$ cat src/rtl/alu_pkg.sv
// Shared definitions for the sequential ALU: op-code encodings, FSM states
// and status flag positions.
package alu_pkg;

  localparam logic [2:0] OP_AND  = 3'b000;
  localparam logic [2:0] OP_OR   = 3'b001;
  localparam logic [2:0] OP_ADD  = 3'b010;
  localparam logic [2:0] OP_XOR  = 3'b011;
  localparam logic [2:0] OP_SHL  = 3'b100;
  localparam logic [2:0] OP_SHR  = 3'b101;
  localparam logic [2:0] OP_MUL  = 3'b110;
  localparam logic [2:0] OP_ZERO = 3'b111;

  typedef enum logic [1:0] {
    ST_IDLE = 2'd0,
    ST_MUL  = 2'd1,
    ST_DONE = 2'd2
  } state_e;

  localparam int FLAG_Z = 3;
  localparam int FLAG_N = 2;
  localparam int FLAG_C = 1;
  localparam int FLAG_V = 0;

  function automatic logic [3:0] make_status(input logic z, input logic n,
                                             input logic c, input logic v);
    logic [3:0] s;
    s         = 4'b0000;
    s[FLAG_Z] = z;
    s[FLAG_N] = n;
    s[FLAG_C] = c;
    s[FLAG_V] = v;
    return s;
  endfunction

endpackage

$ cat src/rtl/alu_mul_seq.sv
// Shift-add unsigned multiplier, one multiplier bit per cycle. The multiplier
// starts in the low half of the product register and is shifted out as the
// partial sums accumulate in the high half.
module alu_mul_seq
  import alu_pkg::*;
#(
  parameter int WIDTH = 64
) (
  input  logic               clock,
  input  logic               reset,
  input  logic               start,
  input  logic [WIDTH-1:0]   a,
  input  logic [WIDTH-1:0]   b,
  output logic               done,
  output logic [2*WIDTH-1:0] product
);

  localparam int CW = $clog2(WIDTH) + 1;

  logic [2*WIDTH-1:0] prod_r;
  logic [WIDTH-1:0]   mcand_r;
  logic [CW-1:0]      cnt_r;
  logic [WIDTH:0]     sum_s;

  // Partial sum for the multiplier bit currently at the bottom of prod_r
  always_comb begin
    sum_s = {1'b0, prod_r[2*WIDTH-1:WIDTH]};
    if (prod_r[0]) begin
      sum_s = {1'b0, prod_r[2*WIDTH-1:WIDTH]} + {1'b0, mcand_r};
    end else begin
      sum_s = {1'b0, prod_r[2*WIDTH-1:WIDTH]};
    end
  end

  // Load on start, then iterate until the counter drains
  always_ff @(posedge clock) begin
    if (reset) begin
      prod_r  <= '0;
      mcand_r <= '0;
      cnt_r   <= '0;
    end else if (start) begin
      prod_r  <= {{WIDTH{1'b0}}, b};
      mcand_r <= a;
      cnt_r   <= CW'(WIDTH);
    end else if (cnt_r != CW'(0)) begin
      prod_r  <= {sum_s, prod_r[WIDTH-1:1]};
      cnt_r   <= cnt_r - CW'(1);
    end
  end

  // done flags the final iteration: product is complete after this edge
  assign done    = (cnt_r == CW'(1));
  assign product = prod_r;

endmodule

$ cat src/rtl/alu_seq.sv
// Sequential ALU with valid/ready handshakes. Single-cycle ops are evaluated
// from the captured operands; MUL runs on the iterative multiplier.
module alu_seq
  import alu_pkg::*;
#(
  parameter int WIDTH = 64
) (
  input  logic             clock,
  input  logic             reset,
  input  logic [4:0]       FS,
  input  logic [WIDTH-1:0] A,
  input  logic [WIDTH-1:0] B,
  input  logic             Cin,
  input  logic             in_valid,
  output logic             in_ready,
  output logic [WIDTH-1:0] F,
  output logic [3:0]       status,
  output logic             out_valid,
  input  logic             out_ready
);

  localparam int SW  = $clog2(WIDTH);
  localparam int MSB = WIDTH - 1;

  state_e             state_r, next_s;
  logic [2:0]         op_r;
  logic [WIDTH-1:0]   a_r, b_r, a_in_s, b_in_s, res_s;
  logic               cin_r, accept_s, in_ready_s, mul_start_s, mul_done_s;
  logic               c_s, v_s, out_valid_r;
  logic [WIDTH:0]     sum_s;
  logic [2*WIDTH-1:0] mul_prod_s;
  logic [WIDTH-1:0]   f_r;
  logic [3:0]         status_r;

  assign a_in_s   = FS[0] ? ~A : A;
  assign b_in_s   = FS[1] ? ~B : B;
  assign accept_s = in_valid & in_ready_s;

  alu_mul_seq #(.WIDTH(WIDTH)) u_mul (
    .clock   (clock),
    .reset   (reset),
    .start   (mul_start_s),
    .a       (a_in_s),
    .b       (b_in_s),
    .done    (mul_done_s),
    .product (mul_prod_s)
  );

  // State register
  always_ff @(posedge clock) begin
    if (reset) state_r <= ST_IDLE;
    else       state_r <= next_s;
  end

  // Next-state logic
  always_comb begin
    next_s = state_r;
    case (state_r)
      ST_IDLE: begin
        if (accept_s) next_s = (FS[4:2] == OP_MUL) ? ST_MUL : ST_DONE;
        else          next_s = ST_IDLE;
      end
      ST_MUL: begin
        if (mul_done_s) next_s = ST_DONE;
        else            next_s = ST_MUL;
      end
      ST_DONE: begin
        if (out_valid_r && out_ready) next_s = ST_IDLE;
        else                          next_s = ST_DONE;
      end
      default: next_s = ST_IDLE;
    endcase
  end

  // FSM outputs
  always_comb begin
    in_ready_s  = 1'b0;
    mul_start_s = 1'b0;
    if (state_r == ST_IDLE) begin
      in_ready_s  = 1'b1;
      mul_start_s = accept_s && (FS[4:2] == OP_MUL);
    end else begin
      in_ready_s  = 1'b0;
      mul_start_s = 1'b0;
    end
  end

  // Operand capture on handshake
  always_ff @(posedge clock) begin
    if (reset) begin
      op_r  <= OP_ZERO;
      a_r   <= '0;
      b_r   <= '0;
      cin_r <= 1'b0;
    end else if (accept_s) begin
      op_r  <= FS[4:2];
      a_r   <= a_in_s;
      b_r   <= b_in_s;
      cin_r <= Cin;
    end
  end

  // Result and carry/overflow from the captured operands
  always_comb begin
    sum_s = {1'b0, a_r} + {1'b0, b_r} + {{WIDTH{1'b0}}, cin_r};
    res_s = '0;
    c_s   = 1'b0;
    v_s   = 1'b0;
    case (op_r)
      OP_AND: res_s = a_r & b_r;
      OP_OR:  res_s = a_r | b_r;
      OP_ADD: begin
        res_s = sum_s[WIDTH-1:0];
        c_s   = sum_s[WIDTH];
        v_s   = ~(a_r[MSB] ^ b_r[MSB]) & (sum_s[MSB] ^ a_r[MSB]);
      end
      OP_XOR: res_s = a_r ^ b_r;
      OP_SHL: res_s = a_r << b_r[SW-1:0];
      OP_SHR: res_s = a_r >> b_r[SW-1:0];
      OP_MUL: begin
        res_s = mul_prod_s[WIDTH-1:0];
        v_s   = |mul_prod_s[2*WIDTH-1:WIDTH];
      end
      OP_ZERO: res_s = '0;
      default: res_s = '0;
    endcase
  end

  // Output register: loads once on entering DONE, clears on handshake
  always_ff @(posedge clock) begin
    if (reset) begin
      f_r         <= '0;
      status_r    <= 4'b0000;
      out_valid_r <= 1'b0;
    end else if (state_r == ST_DONE && !out_valid_r) begin
      f_r         <= res_s;
      status_r    <= make_status(res_s == '0, res_s[MSB], c_s, v_s);
      out_valid_r <= 1'b1;
    end else if (out_valid_r && out_ready) begin
      out_valid_r <= 1'b0;
    end
  end

  assign in_ready  = in_ready_s;
  assign F         = f_r;
  assign status    = status_r;
  assign out_valid = out_valid_r;

endmodule

$ cat config.mk
export PLATFORM = asap7
export DESIGN_NAME = alu_seq
export DESIGN_NICKNAME = d
export VERILOG_FILES = /design/src/rtl/alu_pkg.sv /design/src/rtl/alu_mul_seq.sv /design/src/rtl/alu_seq.sv
export SDC_FILE = /design/constraint.sdc
export NUM_CORES = 2
export LEC_CHECK = 0
export BUFFER_PORTS_ARGS = -buffer_cell BUFx4_ASAP7_75t_R
export CAP_MARGIN = 20
export CELL_PAD_IN_SITES_DETAIL_PLACEMENT = 1
export CELL_PAD_IN_SITES_GLOBAL_PLACEMENT = 2
export CORE_MARGIN = 1
export CORE_UTILIZATION = 38
export CORNER = WC
export CTS_BUF_LIST = BUFx2_ASAP7_75t_R BUFx4_ASAP7_75t_R BUFx8_ASAP7_75t_R
export DETAILED_ROUTE_END_ITERATION = 10
export PLACE_DENSITY = 0.84
export RECOVER_POWER = 100
export SYNTH_ARGS = -nofsm -noshare
export SYNTH_HDL_FRONTEND = slang
export SYNTH_HIERARCHICAL = 1
export SYNTH_MINIMUM_KEEP_SIZE = 0
export SYNTH_SLANG_ARGS = --single-unit
export TNS_END_PERCENT = 5
$ cat constraint.sdc
# times in ps, capacitances in fF
create_clock -name clock -period 1100 [get_ports clock]
set_clock_uncertainty 5 [all_clocks]
set_input_delay 0 -clock clock [delete_from_list [all_inputs] [get_ports clock]]
set_output_delay 0 -clock clock [all_outputs]
set_load 1 [all_outputs]
# After elaboration in Yosys (flattened, before gate mapping)
# Index checks and enable logic that the tools add are counted.
# W data, S select, Z words.
[classes]
n_addsub = 4
shift = 2
div_mod_pow = 0
order_cmp = 0
n_mul = 0
n_eq_ne = 11
bitwise = 10
reduce_logical = 12
n_mux = 19
[ops]
columns = ["cell", "n"]
rows = [
  ["$pmux W64 S8", 1],
  ["$mux W64", 4],
  ["$add A64 B64 Y65", 2],
  ["$not A64 Y64", 2],
  ["$add A65 B1 Y65", 1],
  ["$mux W65", 1],
  ["$and A64 B64 Y64", 1],
  ["$logic_not A64 Y1", 1],
  ["$or A64 B64 Y64", 1],
  ["$reduce_or A64 Y1", 1],
  ["$shl A64 B6 Y64", 1],
  ["$shr A64 B6 Y64", 1],
  ["$xor A64 B64 Y64", 1],
  ["$eq A3 B3 Y1 const B", 5],
  ["$mux W7", 2],
  ["$mux W2", 4],
  ["$eq A7 B1 Y1 const B", 1],
  ["$reduce_bool A7 Y1", 1],
  ["$sub A7 B1 Y7 const B", 1],
  ["$eq A3 B2 Y1 const B", 2],
  ["$pmux W2 S3", 1],
  ["$mux W1", 5],
  ["$reduce_bool A2 Y1", 2],
  ["$eq A3 B1 Y1 const B", 1],
  ["11 further kinds", 15],
]
[word_totals]
latch_bits = 0
ff_bits = 402
memories = 0
word_cells = 71
rom_bits = 0
ramBits = 0

# Depth between registers and ports, before layout
[depth]
word_depth = 6
depth_mapped = 22
mapped_depth_nobuf = 17

# Modules after synthesis
# Netlist, hierarchy kept.
[modules_own_cells]
columns = ["mod", "seq_area_each_um2", "n_inst", "area_each_um2", "cells_per_inst"]
rows = [
  ["alu_seq", 58.903, 1, 447.169, 3977],
  ["alu_mul_seq", 58.028, 1, 234.753, 1977],
]

# Least setup slack after synthesis
# OpenSTA, ideal clock, no wires.
[synth_timing]
path_type = "register -> register"
from = "register b_r[0]"
to = "register status_r[3], in the netlist status[3]"
arrival_ps = 1084.7
setup_ps = 27.3
path_slack_ps = -17.0
required_ps = 1067.7
path_buffers = 5
path_stages_with_launch = 23
cell_sequence = "DFFHQNx1 INVx1 BUFx2 BUFx2 BUFx2 BUFx2 FAx1 INVx1 FAx1 OAI21x1 AO221x1 AND4x1 NOR3x1 AO21x1 OA211x2 OR5x1 AOI221x1 AND3x1 AND4x1 AND5x1 AND4x1 AO32x1 BUFx3"
[synth_between]
elab_chain_len = 4
word_cells_on_any_way = 9
classes_between = "2 x add/sub; 2 x shift; 1 x mux; 3 x bitwise; 1 x reduce/logical"
[synth_lines]
columns = ["item", "line", "text"]
rows = [
  ["start: declaration", "alu_seq.sv:27", "logic [WIDTH-1:0] a_r, b_r, a_in_s, b_in_s, res_s;"],
  ["start signal: assignment", "alu_seq.sv:98", "b_r <= b_in_s;"],
  ["$add A64 B64 Y65", "alu_seq.sv:105", "sum_s = {1'b0, a_r} + {1'b0, b_r} + {{WIDTH{1'b0}}, cin_r};"],
  ["$add A65 B1 Y65", "alu_seq.sv:105", ""],
  ["$pmux W64 S8 (*)", "alu_seq.sv:109", "case (op_r)"],
  ["$logic_not A64 Y1 (*)", "alu_seq.sv:137", "status_r <= make_status(res_s == '0, res_s[MSB], c_s, v_s);"],
  ["end signal: assignment", "alu_seq.sv:137", ""],
  ["end: declaration", "alu_seq.sv:33", "logic [3:0] status_r;"],
]
# Every way passes the cells marked *; elsewhere a longest branch is shown, timed or not.
# A chain may end at the register's enable or synchronous reset.

# Final worst setup path
# Same ends and word-level chain as after synthesis.

==> impl_metrics.env <==
export IMPL_status="complete, but fails checks"
export IMPL_violations="slew limit"
export IMPL_syn_nets=6095
export IMPL_htreeDepth=2
export IMPL_r2r_slack_ps=17
export IMPL_hold_viol=0
export IMPL_cts_buffer_depth=3
export IMPL_rsz0062_at_grt="no"
export IMPL_dieArea_um2=1970
export IMPL_die_x_um=44.4
export IMPL_irDropWorstVdd_v=0.00176
export IMPL_syn_area_per_cell_um2=0.115
export IMPL_grt_max_degree=90
export IMPL_gr_usage_all_layers=0.156
export IMPL_finalSetupViolations=0
export IMPL_vias=61900
export IMPL_num_antenna_cells=0
export IMPL_netlist_instances=5954
export IMPL_io_buffers=207
export IMPL_timing_final_ws_setup_ps=17.5
export IMPL_power_density_nw_per_um2=2520
export IMPL_fmax_ghz=0.924
export IMPL_cp_num_cells=14
export IMPL_power_mw=1.78
export IMPL_cts_clk_slew_worst_paths_ps=22
export IMPL_ios=208
export IMPL_crit_path_end="status[3]"
export IMPL_dr_pass1_iters=5
export IMPL_drt_iter0_drc=1923
export IMPL_r2r_start="b_r[0]"
export IMPL_worst_slew_pin_slew_ps=466
export IMPL_required_ps=1206
export IMPL_synth_top_area_cell="DFFHQNx1"
export IMPL_std_cell_rows=156
export IMPL_nNetsFinal=6074
export IMPL_slew_headroom=-0.456
export IMPL_grt_pass1_wl_um=36600
export IMPL_crit_type="register to register"
export IMPL_initial_utilization=0.383
export IMPL_routed_wl_um=27000
export IMPL_routedWlPerCell_um=4.25
export IMPL_reg2reg_to="status[3]"
export IMPL_overflow=0
export IMPL_coreArea_um2=1780
export IMPL_rr_worst_depth=14
export IMPL_drc=0
export IMPL_fin_crit_sh=0.984
export IMPL_clock_latency_ps=136
export IMPL_finalCriticalPeriod_ps=1083
export IMPL_cts_setup_buffers=0
export IMPL_synth_flop_cell="DFFHQNx1"
export IMPL_synth_top_cell_area_share=0.171
export IMPL_routabilityCongestion=0.757
export IMPL_synthToLayoutAreaGrowth_pct=3.78
export IMPL_dp_slack_ps=92.5
export IMPL_hpwl_um=20900
export IMPL_grt_pass1_vias=52900
export IMPL_worst_setup_path_start_kind="register"
export IMPL_final_area_um2=708
export IMPL_yosysUniqueCellTypes=49
export IMPL_ys_top_cells_by_area="DFFHQNx1 (17%), OA211x2 (10%), BUFx2 (7.9%)"
export IMPL_clockRootBuffer="BUFx8"
export IMPL_drive_gt1_frac=0.482
export IMPL_crit_arrival_ps=1189
export IMPL_cts_buffers=52
export IMPL_async_reset_ff_frac=0
export IMPL_cts_sinks=401
export IMPL_critPathMaxStageDelay_ps=135
export IMPL_path_delay_family="simple AND/OR/NAND/NOR gates"
export IMPL_crit_chain="BUFx6f > BUFx2 > OA211x2 > NOR3x1 > OR4x1 > OA31x2 > AOI211x1 > AND5x1 > AND4x1 > AND5x1 > AND4x1 > AND5x1 > AND4x1 > AO32x1"
export IMPL_holdWs_ps=12.1
export IMPL_finalSetupTns_ps=0
export IMPL_ant_nets=0
export IMPL_worst_path_buf_inv=2
export IMPL_cp_startpoint="b_r[0]"
export IMPL_cts_tree="built"
export IMPL_ys_seq_area_frac=0.171
export IMPL_hp_class="primary input to register"
export IMPL_fp_dieH_um=44.4
export IMPL_yosys_register_bits=401
export IMPL_cp_max_fo=85
export IMPL_cp_slowest_cell="BUFx2"
export IMPL_syn_area_um2=682
export IMPL_maxCapViolations=0
export IMPL_leakagePower_nw=9130
export IMPL_drt_vias_per_instance=9.73
export IMPL_postPlaceCellArea_um2=667
export IMPL_end_kind="register"
export IMPL_drv_slew=164
export IMPL_yosysWarnings=33
export IMPL_postCtsResizedCells=0
-- worst min-delay path by stage --
stage	startpoint	to	slack, ps	cells past startpoint
after global routing	B[24]	u_mul/product[24]	0.6	6
after global placement	out_ready	out_valid	58	3
after CTS	B[24]	u_mul/product[24]	0.03	6
after detailed placement	out_ready	out_valid	58	3
after floorplan	reset	u_mul/cnt_r[6]	-14	1
final	B[8]	u_mul/product[8]	12	6
-- layout make-up --
class	count	area (um2)
Clock buffer	78	12.2
Clock inverter	16	1.06
Fill cell	11300	1070
Inverter	409	18.3
Multi-Input combinational cell	4350	488
Sequential cell	401	117
Tap cell	391	11.4
Timing Repair Buffer	719	59.9
-- worst register-to-register path, stage by stage (launching register included) --
cell and delay (ps):
DFFHQNx3 102, BUFx6f 72, BUFx2 198, OA211x2 78
NOR3x1 29, OR4x1 71, OA31x2 58, AOI211x1 34
AND5x1 67, AND4x1 56, AND5x1 71, AND4x1 65
AND5x1 66, AND4x1 48, AO32x1 38
-- kinds of logic after synthesis --
group                    count (synthesis)  synth area share
AO/OA/AOI/OAI                         2055             0.364
AND/OR/NAND/NOR                       1831             0.244
buffers and inverters                 1203             0.113
flip-flops                             401             0.171
XOR/XNOR                               396            0.0933
adder cells (fa/ha/maj)                 68            0.0134
-- through the flow --
step                      utilization  cells
after global routing            0.397   6364
after floorplan                     -   5954
final                           0.397   6364
after global placement          0.375   5889
after detailed placement        0.375   5889
after CTS                       0.398   6364
-- registers in the layout, summed over array words and instances, names as in the netlist --
signal         flops
status             4
out_valid          1
u_mul/cnt_r        7
u_mul/mcand_r     64
cin_r              1
F                 63
a_r               64
u_mul/product    128
b_r               64
state_r            2
op_r               3
-- per-layer routing --
| layer | vias up | track usage | wire length (um) |
|---|---|---|---|
| M7 | - | 0.00169 | 32 |
| M4 | 828 | 0.0704 | 3950 |
| M2 | 34500 | 0.337 | 9110 |
| M3 | 5429 | 0.311 | 12600 |
| M1 | 21100 | - | - |
| M5 | 66 | 0.0428 | 1240 |
| M6 | 15 | 0.00319 | 99 |
-- layout by cell type (no fill, tap or decap), types with 17 or more instances in the layout --
cell type,Yosys,routed
OA33x2,17,17
AND4x1,116,116
NAND2x1,442,442
AOI21x1,129,129
OAI22x1,31,31
OA22x2,17,17
OAI21x1,142,142
AO32x1,81,81
OA31x2,17,17
AND5x1,17,17
NAND3x1,18,18
INVx1,405,398
DFFHQNx1,401,392
OR2x2,289,289
BUFx2,738,492
AO211x2,26,26
AO22x1,111,111
AO21x1,388,390
BUFx8,0,64
AND2x2,359,359
AOI211x1,94,94
AO222x2,27,27
NOR2x1,114,114
OR4x1,43,43
BUFx4,0,207
XOR2x2,263,263
NOR3x1,23,23
AO221x1,92,92
XNOR2x2,123,123
OA211x2,591,591
AOI221x1,29,29
OR3x1,239,239
OA21x2,221,221
MAJx2,65,65
AND3x1,155,155
-- cells in the mapped netlist (17+ instances only) --
cell type  count
AO211x2       26
NAND2x1      442
INVx1        405
AOI221x1      29
NOR2x1       114
OAI22x1       31
OAI21x1      142
AND5x1        17
AND3x1       155
BUFx2        738
NAND3x1       18
AO22x1       111
OA33x2        17
AND2x2       359
OA211x2      591
OR4x1         43
XNOR2x2      123
BUFx3         46
AO21x1       388
OA22x2        17
OR2x2        289
AO32x1        81
AOI211x1      94
DFFHQNx1     401
AO221x1       92
NOR3x1        23
AO222x2       27
AND4x1       116
OA21x2       221
AOI21x1      129
OA31x2        17
XOR2x2       263
MAJx2         65
OR3x1        239
-- what timing repair did --
| item | 4_1_cts | 5_1_grt |
|---|---|---|
| setup endpoints to repair | 0 | 0 |
| hold buffers | 381 | 0 |
| endpoints found under the hold margin | 287 | 0 |
-- power by group --
group	total (mW)	leakage [nW]	internal (mW)	switching (mW)
sequential	0.497	1090	0.426	0.0693
clock	0.303	239	0.166	0.136
combinational	0.981	7800	0.468	0.505
Note: power is estimated with default switching activity, not from simulation.
